[src/rtl/pc_sequencer.sv]
// pc_sequencer: program counter with return stack.
//
// One operation per rising clk edge, fixed priority:
//   ret > call > load > branch > enable > hold.
// Lower-priority controls asserted alongside a higher one have no effect.
//
// Parameters:
//   WIDTH        program-counter width (4..32)
//   DEPTH        return-stack entries (2..64)
//   OFS_W        relative-branch offset width (<= WIDTH)
//   RESET_VECTOR pc value after reset
//
// Ports:
//   clk          clock, rising edge
//   reset        asynchronous active-high reset
//   enable       pc <= pc + 1
//   load         pc <= pre_load
//   pre_load     jump / call target
//   branch       pc <= pc + sign_extend(offset)
//   offset       two's-complement branch offset
//   call         push pc + 1, pc <= pre_load
//   ret          pop return address into pc
//   clr_err      clear sticky overflow / underflow
//   pc           current program counter (registered)
//   sp           number of valid stack entries (registered)
//   stack_full   sp == DEPTH
//   stack_empty  sp == 0
//   overflow     sticky: call attempted while full
//   underflow    sticky: ret attempted while empty

module pc_sequencer #(
    parameter int unsigned     WIDTH        = 12,
    parameter int unsigned     DEPTH        = 8,
    parameter int unsigned     OFS_W        = 8,
    parameter logic [WIDTH-1:0] RESET_VECTOR = '0
) (
    input  logic                       clk,
    input  logic                       reset,
    input  logic                       enable,
    input  logic                       load,
    input  logic [WIDTH-1:0]           pre_load,
    input  logic                       branch,
    input  logic [OFS_W-1:0]           offset,
    input  logic                       call,
    input  logic                       ret,
    input  logic                       clr_err,
    output logic [WIDTH-1:0]           pc,
    output logic [$clog2(DEPTH+1)-1:0] sp,
    output logic                       stack_full,
    output logic                       stack_empty,
    output logic                       overflow,
    output logic                       underflow
);

    localparam int unsigned SP_W = $clog2(DEPTH + 1);
    localparam int unsigned AW   = $clog2(DEPTH);

    logic [WIDTH-1:0] pc_q, pc_d;
    logic [SP_W-1:0]  sp_q, sp_d;
    logic             ovf_q, ovf_d;
    logic             unf_q, unf_d;

    // Stack storage has no reset: entries at or above sp are never read.
    logic [WIDTH-1:0] stack_mem [DEPTH];

    logic              push;
    logic [AW-1:0]     push_idx;
    logic [AW-1:0]     pop_idx;
    logic [WIDTH-1:0]  pc_inc;
    logic signed [OFS_W-1:0] ofs_s;
    logic [WIDTH-1:0]  ofs_ext;

    assign pc_inc   = pc_q + WIDTH'(1);
    assign push_idx = AW'(sp_q);
    assign pop_idx  = AW'(sp_q - SP_W'(1));
    assign ofs_s    = offset;
    // Size cast of a signed value sign-extends; also safe when OFS_W == WIDTH.
    assign ofs_ext  = WIDTH'(ofs_s);

    assign stack_full  = (sp_q == SP_W'(DEPTH));
    assign stack_empty = (sp_q == '0);

    always_comb begin
        pc_d  = pc_q;
        sp_d  = sp_q;
        push  = 1'b0;
        // Clear happens first so a same-cycle error still leaves the flag set.
        ovf_d = ovf_q & ~clr_err;
        unf_d = unf_q & ~clr_err;

        if (ret) begin
            if (!stack_empty) begin
                pc_d = stack_mem[pop_idx];
                sp_d = sp_q - SP_W'(1);
            end else begin
                unf_d = 1'b1;
            end
        end else if (call) begin
            if (!stack_full) begin
                push = 1'b1;
                sp_d = sp_q + SP_W'(1);
                pc_d = pre_load;
            end else begin
                ovf_d = 1'b1;
            end
        end else if (load) begin
            pc_d = pre_load;
        end else if (branch) begin
            pc_d = pc_q + ofs_ext;
        end else if (enable) begin
            pc_d = pc_inc;
        end
    end

    always_ff @(posedge clk or posedge reset) begin
        if (reset) begin
            pc_q  <= RESET_VECTOR;
            sp_q  <= '0;
            ovf_q <= 1'b0;
            unf_q <= 1'b0;
        end else begin
            pc_q  <= pc_d;
            sp_q  <= sp_d;
            ovf_q <= ovf_d;
            unf_q <= unf_d;
        end
    end

    always_ff @(posedge clk) begin
        if (push) begin
            stack_mem[push_idx] <= pc_inc;
        end
    end

    assign pc        = pc_q;
    assign sp        = sp_q;
    assign overflow  = ovf_q;
    assign underflow = unf_q;

endmodule

[config.mk]
export PLATFORM = asap7
export DESIGN_NAME = pc_sequencer
export DESIGN_NICKNAME = d
export VERILOG_FILES = /design/src/rtl/pc_sequencer.sv
export SDC_FILE = /design/constraint.sdc
export NUM_CORES = 1
export LEC_CHECK = 0
export BUFFER_PORTS_ARGS = -buffer_cell BUFx4_ASAP7_75t_R
export CAP_MARGIN = 20
export CORE_ASPECT_RATIO = 2
export CORE_MARGIN = 1
export CORE_UTILIZATION = 50
export CORNER = WC
export DETAILED_ROUTE_END_ITERATION = 8
export PLACE_DENSITY = 0.7
export SYNTH_ARGS = -nofsm -noshare
export SYNTH_HDL_FRONTEND = slang
export SYNTH_SLANG_ARGS = --single-unit
export TNS_END_PERCENT = 50
[constraint.sdc]
# times in ps, capacitances in fF
create_clock -name clk -period 840 [get_ports clk]
set_input_delay 0 -clock clk [delete_from_list [all_inputs] [get_ports clk]]
set_output_delay 0 -clock clk [all_outputs]
set_load 1 [all_outputs]
== Word-level counts from Yosys, hierarchy flattened ==
Memory sizes are Yosys's and may differ from the RTL's.
Index checks and enable logic that the tools add are counted.
Word-level totals
  register bits after elaboration: 18
  memory bits (writable): 96
  input bits: 28
  output and inout port bits: 20
  logic and storage cells: 42
  memories kept: 1
Operators by class
  add/sub/neg operators: 4
  equality and inequality tests: 4
  muxes and demuxes: 21
  bitwise gates (word level): 3
  reduce and logical (&&, ||, !) cells: 5
Memories
  stack_mem: words 8, width 12, read ports 1, clocked after Yosys merged registers in 0, write ports 1, line 64  | logic [WIDTH-1:0] stack_mem [DEPTH];
Operators with widths (number)
  2-to-1 mux 12 bit: 7
  2-to-1 mux 4 bit: 4
  adder 12 x 1 -> 12 bit (second input constant): 1
  adder 12 bit: 1
  2-to-1 mux 1 bit: 10
  AND reduction 3 bit: 2
  nonzero test 5 bit: 1
  adder 4 x 1 -> 4 bit (second input constant): 1
  == test 4 bit (second input constant): 1
  zero test 4 bit: 1
  != test 2 bit (second input constant): 2
  subtractor 4 x 1 -> 4 bit (second input constant): 1
  != test 3 bit (second input constant): 1
  AND 1 bit: 2
  nonzero test 2 bit: 1
  NOT 1 bit: 1

== Depth between registers and ports, before layout ==
Gate-level depths: netlist of run 1.
  depth after elaboration: 6
  depth in mapped cells: 11

== Worst setup path before layout of run 1 ==
OpenSTA, ideal clock, no wires.
  kind: reg-to-reg
  from: register pc_q[0] (netlist: pc[0])
  to: register pc_q[6] (netlist: pc[6])
  data arrival time: 520.4 ps
  slack: 280.7 ps
  stages on the path, launching flop included: 12
  path buffers: 1
  clock period less this slack: 559.3 ps
  path through: DFFASRHQNx1 BUFx2 INVx1 AND2x2 FAx1 INVx1 MAJx2 OA21x2 OAI21x1 XOR2x2 AO21x1 AOI221x1
Between the ends
  cells in the longest elaborated chain, start to end: 6
RTL lines
  start: declaration: line 58  | logic [WIDTH-1:0] pc_q, pc_d;
  start signal: assignment: line 122  | pc_q <= pc_d;
  adder 12 x 1 -> 12 bit: line 73  | assign pc_inc = pc_q + WIDTH'(1);
  2-to-1 mux 12 bit: line 110  | end else if (enable) begin
  2-to-1 mux 12 bit (*): line 108  | end else if (branch) begin
  2-to-1 mux 12 bit (*): line 106  | end else if (load) begin
  2-to-1 mux 12 bit (*): line 98  | end else if (call) begin
  2-to-1 mux 12 bit (*): line 91  | if (ret) begin
Every way passes the cells marked *; elsewhere a longest branch is shown, timed or not. The select of a mux whose other input is x is not followed.
A chain may end at the register's enable or synchronous reset.

== Final worst setup path of run 1 ==
Same ends and word-level chain as after synthesis.

==> results of run 1 <==
per-layer routing:
layer	global-route usage, %	up-vias
M1	-	2760
M6	0	0
M2	19.8	3840
M4	2.26	60
M5	2.82	0
M7	0	-
M3	24.2	359
worst max-delay path: cells and delay by family (launching register included):
family / cells / cell delay, ps
AO/OA/AOI/OAI: 4 / 144
XOR/XNOR: 1 / 55
flip-flops: 1 / 142
buffers and inverters: 3 / 134
adder cells (fa/ha/maj): 2 / 94
AND/OR/NAND/NOR: 1 / 56
synth_stat cells, types with 2 or more instances:
| library cell | number | area, um^2 |
|---|---|---|
| AO21x1 | 44 | 3.85 |
| AO221x1 | 5 | 0.729 |
| DFFASRHQNx1 | 18 | 6.82 |
| OR2x2 | 13 | 1.14 |
| MAJx2 | 4 | 0.525 |
| NAND2x1 | 134 | 11.7 |
| OA211x2 | 59 | 6.88 |
| OR3x1 | 41 | 3.59 |
| BUFx2 | 66 | 4.81 |
| AO22x1 | 3 | 0.394 |
| XNOR2x2 | 17 | 2.73 |
| AND4x1 | 7 | 0.714 |
| AO32x1 | 2 | 0.233 |
| NOR2x1 | 23 | 2.01 |
| NOR3x1 | 2 | 0.321 |
| OA22x2 | 5 | 0.729 |
| OR4x1 | 5 | 0.510 |
| AOI221x1 | 2 | 0.408 |
| INVx1 | 80 | 3.50 |
| AND2x2 | 19 | 1.66 |
| AOI21x1 | 3 | 0.350 |
| OAI21x1 | 11 | 1.28 |
| AND3x1 | 14 | 1.22 |
| AOI22x1 | 4 | 0.583 |
| DFFHQNx1 | 96 | 28.0 |
| XOR2x2 | 8 | 1.28 |
| OA21x2 | 97 | 9.90 |
final cells by class:
| cell class | instances | area [um^2] |
|---|---|---|
| Sequential cell | 114 | 34.8 |
| Tap cell | 144 | 4.20 |
| Multi-Input combinational cell | 526 | 53.4 |
| Clock buffer | 31 | 5.35 |
| Tie cell | 18 | 0.787 |
| Inverter | 80 | 3.50 |
| Timing Repair Buffer | 101 | 8.81 |
| Fill cell | 999 | 79.1 |
sequential cells by signal, summed over array words and instances (netlist names):
signal	count
pc	12
sp	4
overflow	1
underflow	1
stack_mem	96
report_power, final:
part	switching (mW)	total (mW)	internal, mW	leakage [nW]
clock network	0.0498	0.149	0.0992	106
logic	0.194	0.435	0.241	734
registers	0.0581	0.297	0.238	355
total	0.302	0.881	0.578	1200
worst min path at each step:
stage / from / end / slack (ps) / depth (start not counted)
after floorplan: pre_load[6] / pc[6] / 17 / 2
after global placement: clr_err / overflow / 52 / 3
after detailed placement: clr_err / overflow / 52 / 3
after CTS: call / stack_mem[0][2] / 1 / 4
after global routing: pre_load[11] / pc[11] / 2 / 5
final: call / stack_mem[0][3] / 3 / 4
logic make-up (layout without fill, tap and decap cells):
kind of cell	after synthesis	count (layout)	share of synthesized area, %
and+or+nand+nor	259	259	23.8
other	1	18	0.0452
xor gates and xnor gates	26	26	4.33
buffers and inverters	147	212	8.69
DFF	114	114	36.0
AOI/OAI and AO/OA	236	236	26.4
adders and majority gates	5	5	0.754
==> out/results.ini, run 1 <==
[setup_path]
cp.arrival_ps=751
reg2reg_from=pc[0]
path_max_fanout=12
crit_start=pc[0]
ff2ff_setup_slack_ps=179
slowest_stage=DFFASRHQNx1
worst-endpoint-required_ps=930
path_class=reg -> reg
cp-end-kind=register
worst_r2r_path_depth=11
worst_r2r_endpoint=pc[6]
start_kind=register
crit_chain=INVx1 -> AND2x2 -> FAx1 -> INVx1 -> MAJx2 -> OA21x2 -> OAI21x1 -> XOR2x2 -> AO21x1 -> AOI221x1 -> BUFx2
critPathMaxStageDelay_ps=142
cp-endpoint=pc[6]
crit_path_frequent_cell=INVx1

[clock_network]
clkLatencyLatePin_ps=123
cts_setup_buffers=0
clockBufferDepth=2
numCtsBuffers=17
cts_tree=built
path_clk_slew_ps=21
htree_num_levels=4
root_buffer=BUFx4
cts_resized=0
ctsHoldBuffers=41
clkSinkCount=114

[synthesis]
synthArstFlopShare_pct=15.8
seq_area_frac_synth_pct=36.0
synth.distinct_cells=33
syn_avg_cell_area_um2=0.123
yosysWarnings=1
synth_cells=788
syn_area_um2=96.7
synth_seq_cells=114
synthFlopType=DFFHQNx1

[route]
wl_per_cell_um=2.11
dr_wl_m4_um=153
ant_nets=0
first_iter_violations=105
first_pass_iters=4
dr_wl_m3_um=1240
drcViolationCount=0
vias=7019
wl_m2_um=682
viasPerCell=6.92
wl_um=2140
top_layer_used=M5

[place]
pre_cts_ws_ps=210
hpwl_um=1490
place_congestion=0.555
dp_cells=941
portBuffers=47
dpl_cell_area_um2=102

[timing]
fmax_mhz=1510
rsz0062_at_grt=false
layout_min_cycle_time_ps=661
skew_ps=8.26
hold_violations=0
whs_ps=2.54
fin_setup_tns_ps=0
finalCritPeriodShare_pct=78.7
finalSetupViolCount=0
worst_pin_slew_ps=273
setup_ws_ps=179
relSlewSlack_pct=14.7
maxSlewViolCount=0

[final_layout]
stdcell_area_um2=111
final_common_cell=NAND2x1
final_cells=1014
nets=887
drive_gt1_share_pct=40.8
final_cell_mix=NAND2x1, OA21x2, DFFHQNx1
area_growth_pct=14.7
antenna_cells=0
final_core_util_pct=58.4

[floorplanning]
die_height_um=21.7
rows=72
die_w_um=11.8
core_area_um2=190
initial_core_util_pct=50.9
die_area_um2=256
io_pins=48

[power]
finalPower_mw=0.881
ir_worst_vdd_mv=2.63
leakagePower_nw=1200
power.density_nw_per_um2=7950

[global_route]
overflow=0
first_global_vias=6716
grt_pass1_wl_um=3340
grt_max_degree=100
grtUsageTotal_pct=10.3

[hold_path]
hold_class=in -> reg

[outcome]
status=completed

[job]
drv_cap=0

(Power assumes the default switching activity.)
==> inputs of run 2 (changes only) <==
==> constraint.sdc (replaced) <==
# times in ps, capacitances in fF
create_clock -name clk -period 685 [get_ports clk]
set_input_delay 0 -clock clk [delete_from_list [all_inputs] [get_ports clk]]
set_output_delay 0 -clock clk [all_outputs]
set_load 1 [all_outputs]
==> run 2 against run 1 <==
  * Clock-buffer cell count down 1
  * Clock power up 15%
  * Cell area up 0.49%
  * Routed wire length up 1.6%
  * Critical endpoint is now pc[10]
  * Largest cell class unchanged
  * Highest routed layer unchanged
==> out/results.ini, run 2 (synthesized netlist as in run 1, its figures left out) <==
[outcome]
status=completed

[floorplanning]
core_area_um2=190  ; unchanged
io_pins=48  ; unchanged
rows=72  ; unchanged
die_height_um=21.7  ; unchanged
die_w_um=11.8  ; unchanged
die_area_um2=256  ; unchanged
initial_core_util_pct=50.9  ; unchanged

[power]
power.density_nw_per_um2=9680  ; +22%
leakagePower_nw=1210  ; +0.95%
p_int_mw=0.704  ; +22%
p_comb_share_pct=50.5  ; +1.1 points
p_clk_share_pct=16.0  ; -0.9 points
finalPower_mw=1.08  ; +22%
switchingPower_mw=0.374  ; +24%
power_frac_seq_pct=33.5  ; -0.2 points
p_sw_share_pct=34.7  ; +0.43 points
ir_worst_vdd_mv=3.18  ; +21%

[route]
vias=7167  ; +2.1%
first_iter_violations=119  ; +13%
first_pass_iters=4  ; unchanged
wl_um=2170  ; +1.6%
viasPerCell=7.01  ; +1.3%
drcViolationCount=0  ; unchanged
ant_nets=0  ; unchanged
wl_per_cell_um=2.13  ; +0.84%

[global_route]
overflow=0  ; unchanged
grt_pass1_wl_um=3420  ; +2.4%
grt_max_degree=37  ; -63%
first_global_vias=6856  ; +2.1%
use_m4_pct=2.18  ; -0.079 points
grt_use_m3_pct=24.9  ; +0.65 points
grtUsageTotal_pct=10.5  ; +0.21 points
m2_usage_pct=20.0  ; +0.22 points
busiest_layer=M3

[timing]
fmax_mhz=1590  ; +5.3%
maxSlewViolCount=0  ; unchanged
layout_min_cycle_time_ps=628  ; -33.2 ps
rsz0062_at_grt=false
finalCritPeriodShare_pct=91.7  ; +13 points
hold_violations=0  ; unchanged
fin_setup_tns_ps=0  ; unchanged
finalSetupViolCount=0  ; unchanged
whs_ps=9.98  ; +7.44 ps
worst_pin_slew_ps=269  ; -4.22 ps
setup_ws_ps=56.9  ; -122 ps
skew_ps=8.27  ; +0.00331 ps
relSlewSlack_pct=16.0  ; +1.3 points

[place]
portBuffers=47  ; unchanged
place_congestion=0.563  ; +1.5%
dp_cells=948  ; +0.74%
pre_cts_ws_ps=90.6  ; -120 ps
hpwl_um=1520  ; +2.0%

[setup_path]
worst-endpoint-required_ps=774  ; -156 ps
cp.arrival_ps=717  ; -34 ps
cp-end-kind=register
ff2ff_setup_slack_ps=57  ; -122 ps
path_max_fanout=9  ; -3
path_class=reg -> reg
start_kind=register

[final_layout]
nets=894  ; +0.79%
top_register=stack_mem
final_cell_mix=NAND2x1, OA21x2, DFFHQNx1
area_growth_pct=15.2
largest_register_ffs=96  ; unchanged
final_common_cell=NAND2x1
antenna_cells=0  ; unchanged
final_cells=1022  ; +0.79%
drive_gt1_share_pct=41.3  ; +0.54 points
fillers=1014  ; +1.5%

[clock_network]
cts_resized=0  ; unchanged
path_clk_slew_ps=21  ; about the same
clkSinkCount=114  ; unchanged
cts_setup_buffers=0  ; unchanged
clkLatencyLatePin_ps=122  ; about the same
ctsHoldBuffers=42  ; +2.4%
htree_num_levels=4  ; unchanged
numCtsBuffers=17  ; unchanged
root_buffer=BUFx4
cts_tree=built
clockBufferDepth=2  ; unchanged

[job]
drv_cap=0  ; unchanged

[hold_path]
hold_class=in -> reg

## run 2: cell types whose count changed in the layout (fill, tap and decap cells not counted)
cell    change
BUFx5       +2
INVx3       +2
BUFx10      -3
BUFx4f      +1
BUFx6f      +2
BUFx3       +5
BUFx2       -1
## run 2: per-layer routing
metal,vias to the layer above,part of all wire [%],routed length (um)
M7,-,0,0
M6,0,0,0
M5,0,2.9,62
M4,46,7.0,152
M3,372,58,1260
M2,3974,32,693
M1,2775,-,-
## run 2: path summary, 6_finish.rpt
path	start	to	cells after the start
worst max-delay path	pc[2]	pc[10]	8
max in group asynchronous	reset	pc[9]	4
worst min register to register	stack_mem[7][6]	stack_mem[7][6]	2
worst min-delay path	pre_load[11]	pc[11]	5
worst max register to register	pc[2]	pc[10]	8
min in group asynchronous	reset	overflow	4
## run 2: worst max-delay path: stages, from the launching register on
cell         delay [ps]
DFFASRHQNx1         130
OR4x1                90
OR5x1               102
OR3x1                62
XNOR2x1              58
OR3x1                43
AND4x1               42
AO221x1              37
BUFx2                28
## run 2: layout make-up
type	count	area [um^2]	area share (%)
inverter	80	3.50	3.14
timing repair buffer	108	9.62	8.64
clock buffer	30	4.93	4.42
tie	18	0.787	0.707
tap	144	4.20	3.77
multi-input combinational	526	53.4	48.0
clock inverter	2	0.146	0.131
sequential	114	34.8	31.2
## run 2: power groups by stage
stage               sequential, mW  combinational [mW]  clock, mW
floorplan                    0.345               0.477          0
global placement             0.364               0.527          0
detailed placement           0.365               0.531          0
CTS                          0.361               0.542      0.174
global route                 0.366               0.568      0.180
finish                       0.361               0.545      0.172
## run 2: per-stage QoR
stage / utilization (%) / cell area (um^2)
2_1_floorplan: - / 97.4
3_3_place_gp: 54.4 / 103
3_5_place_dp: 54.4 / 103
4_1_cts: 58.6 / 111
5_1_grt: 58.6 / 111
6_report: 58.6 / 111
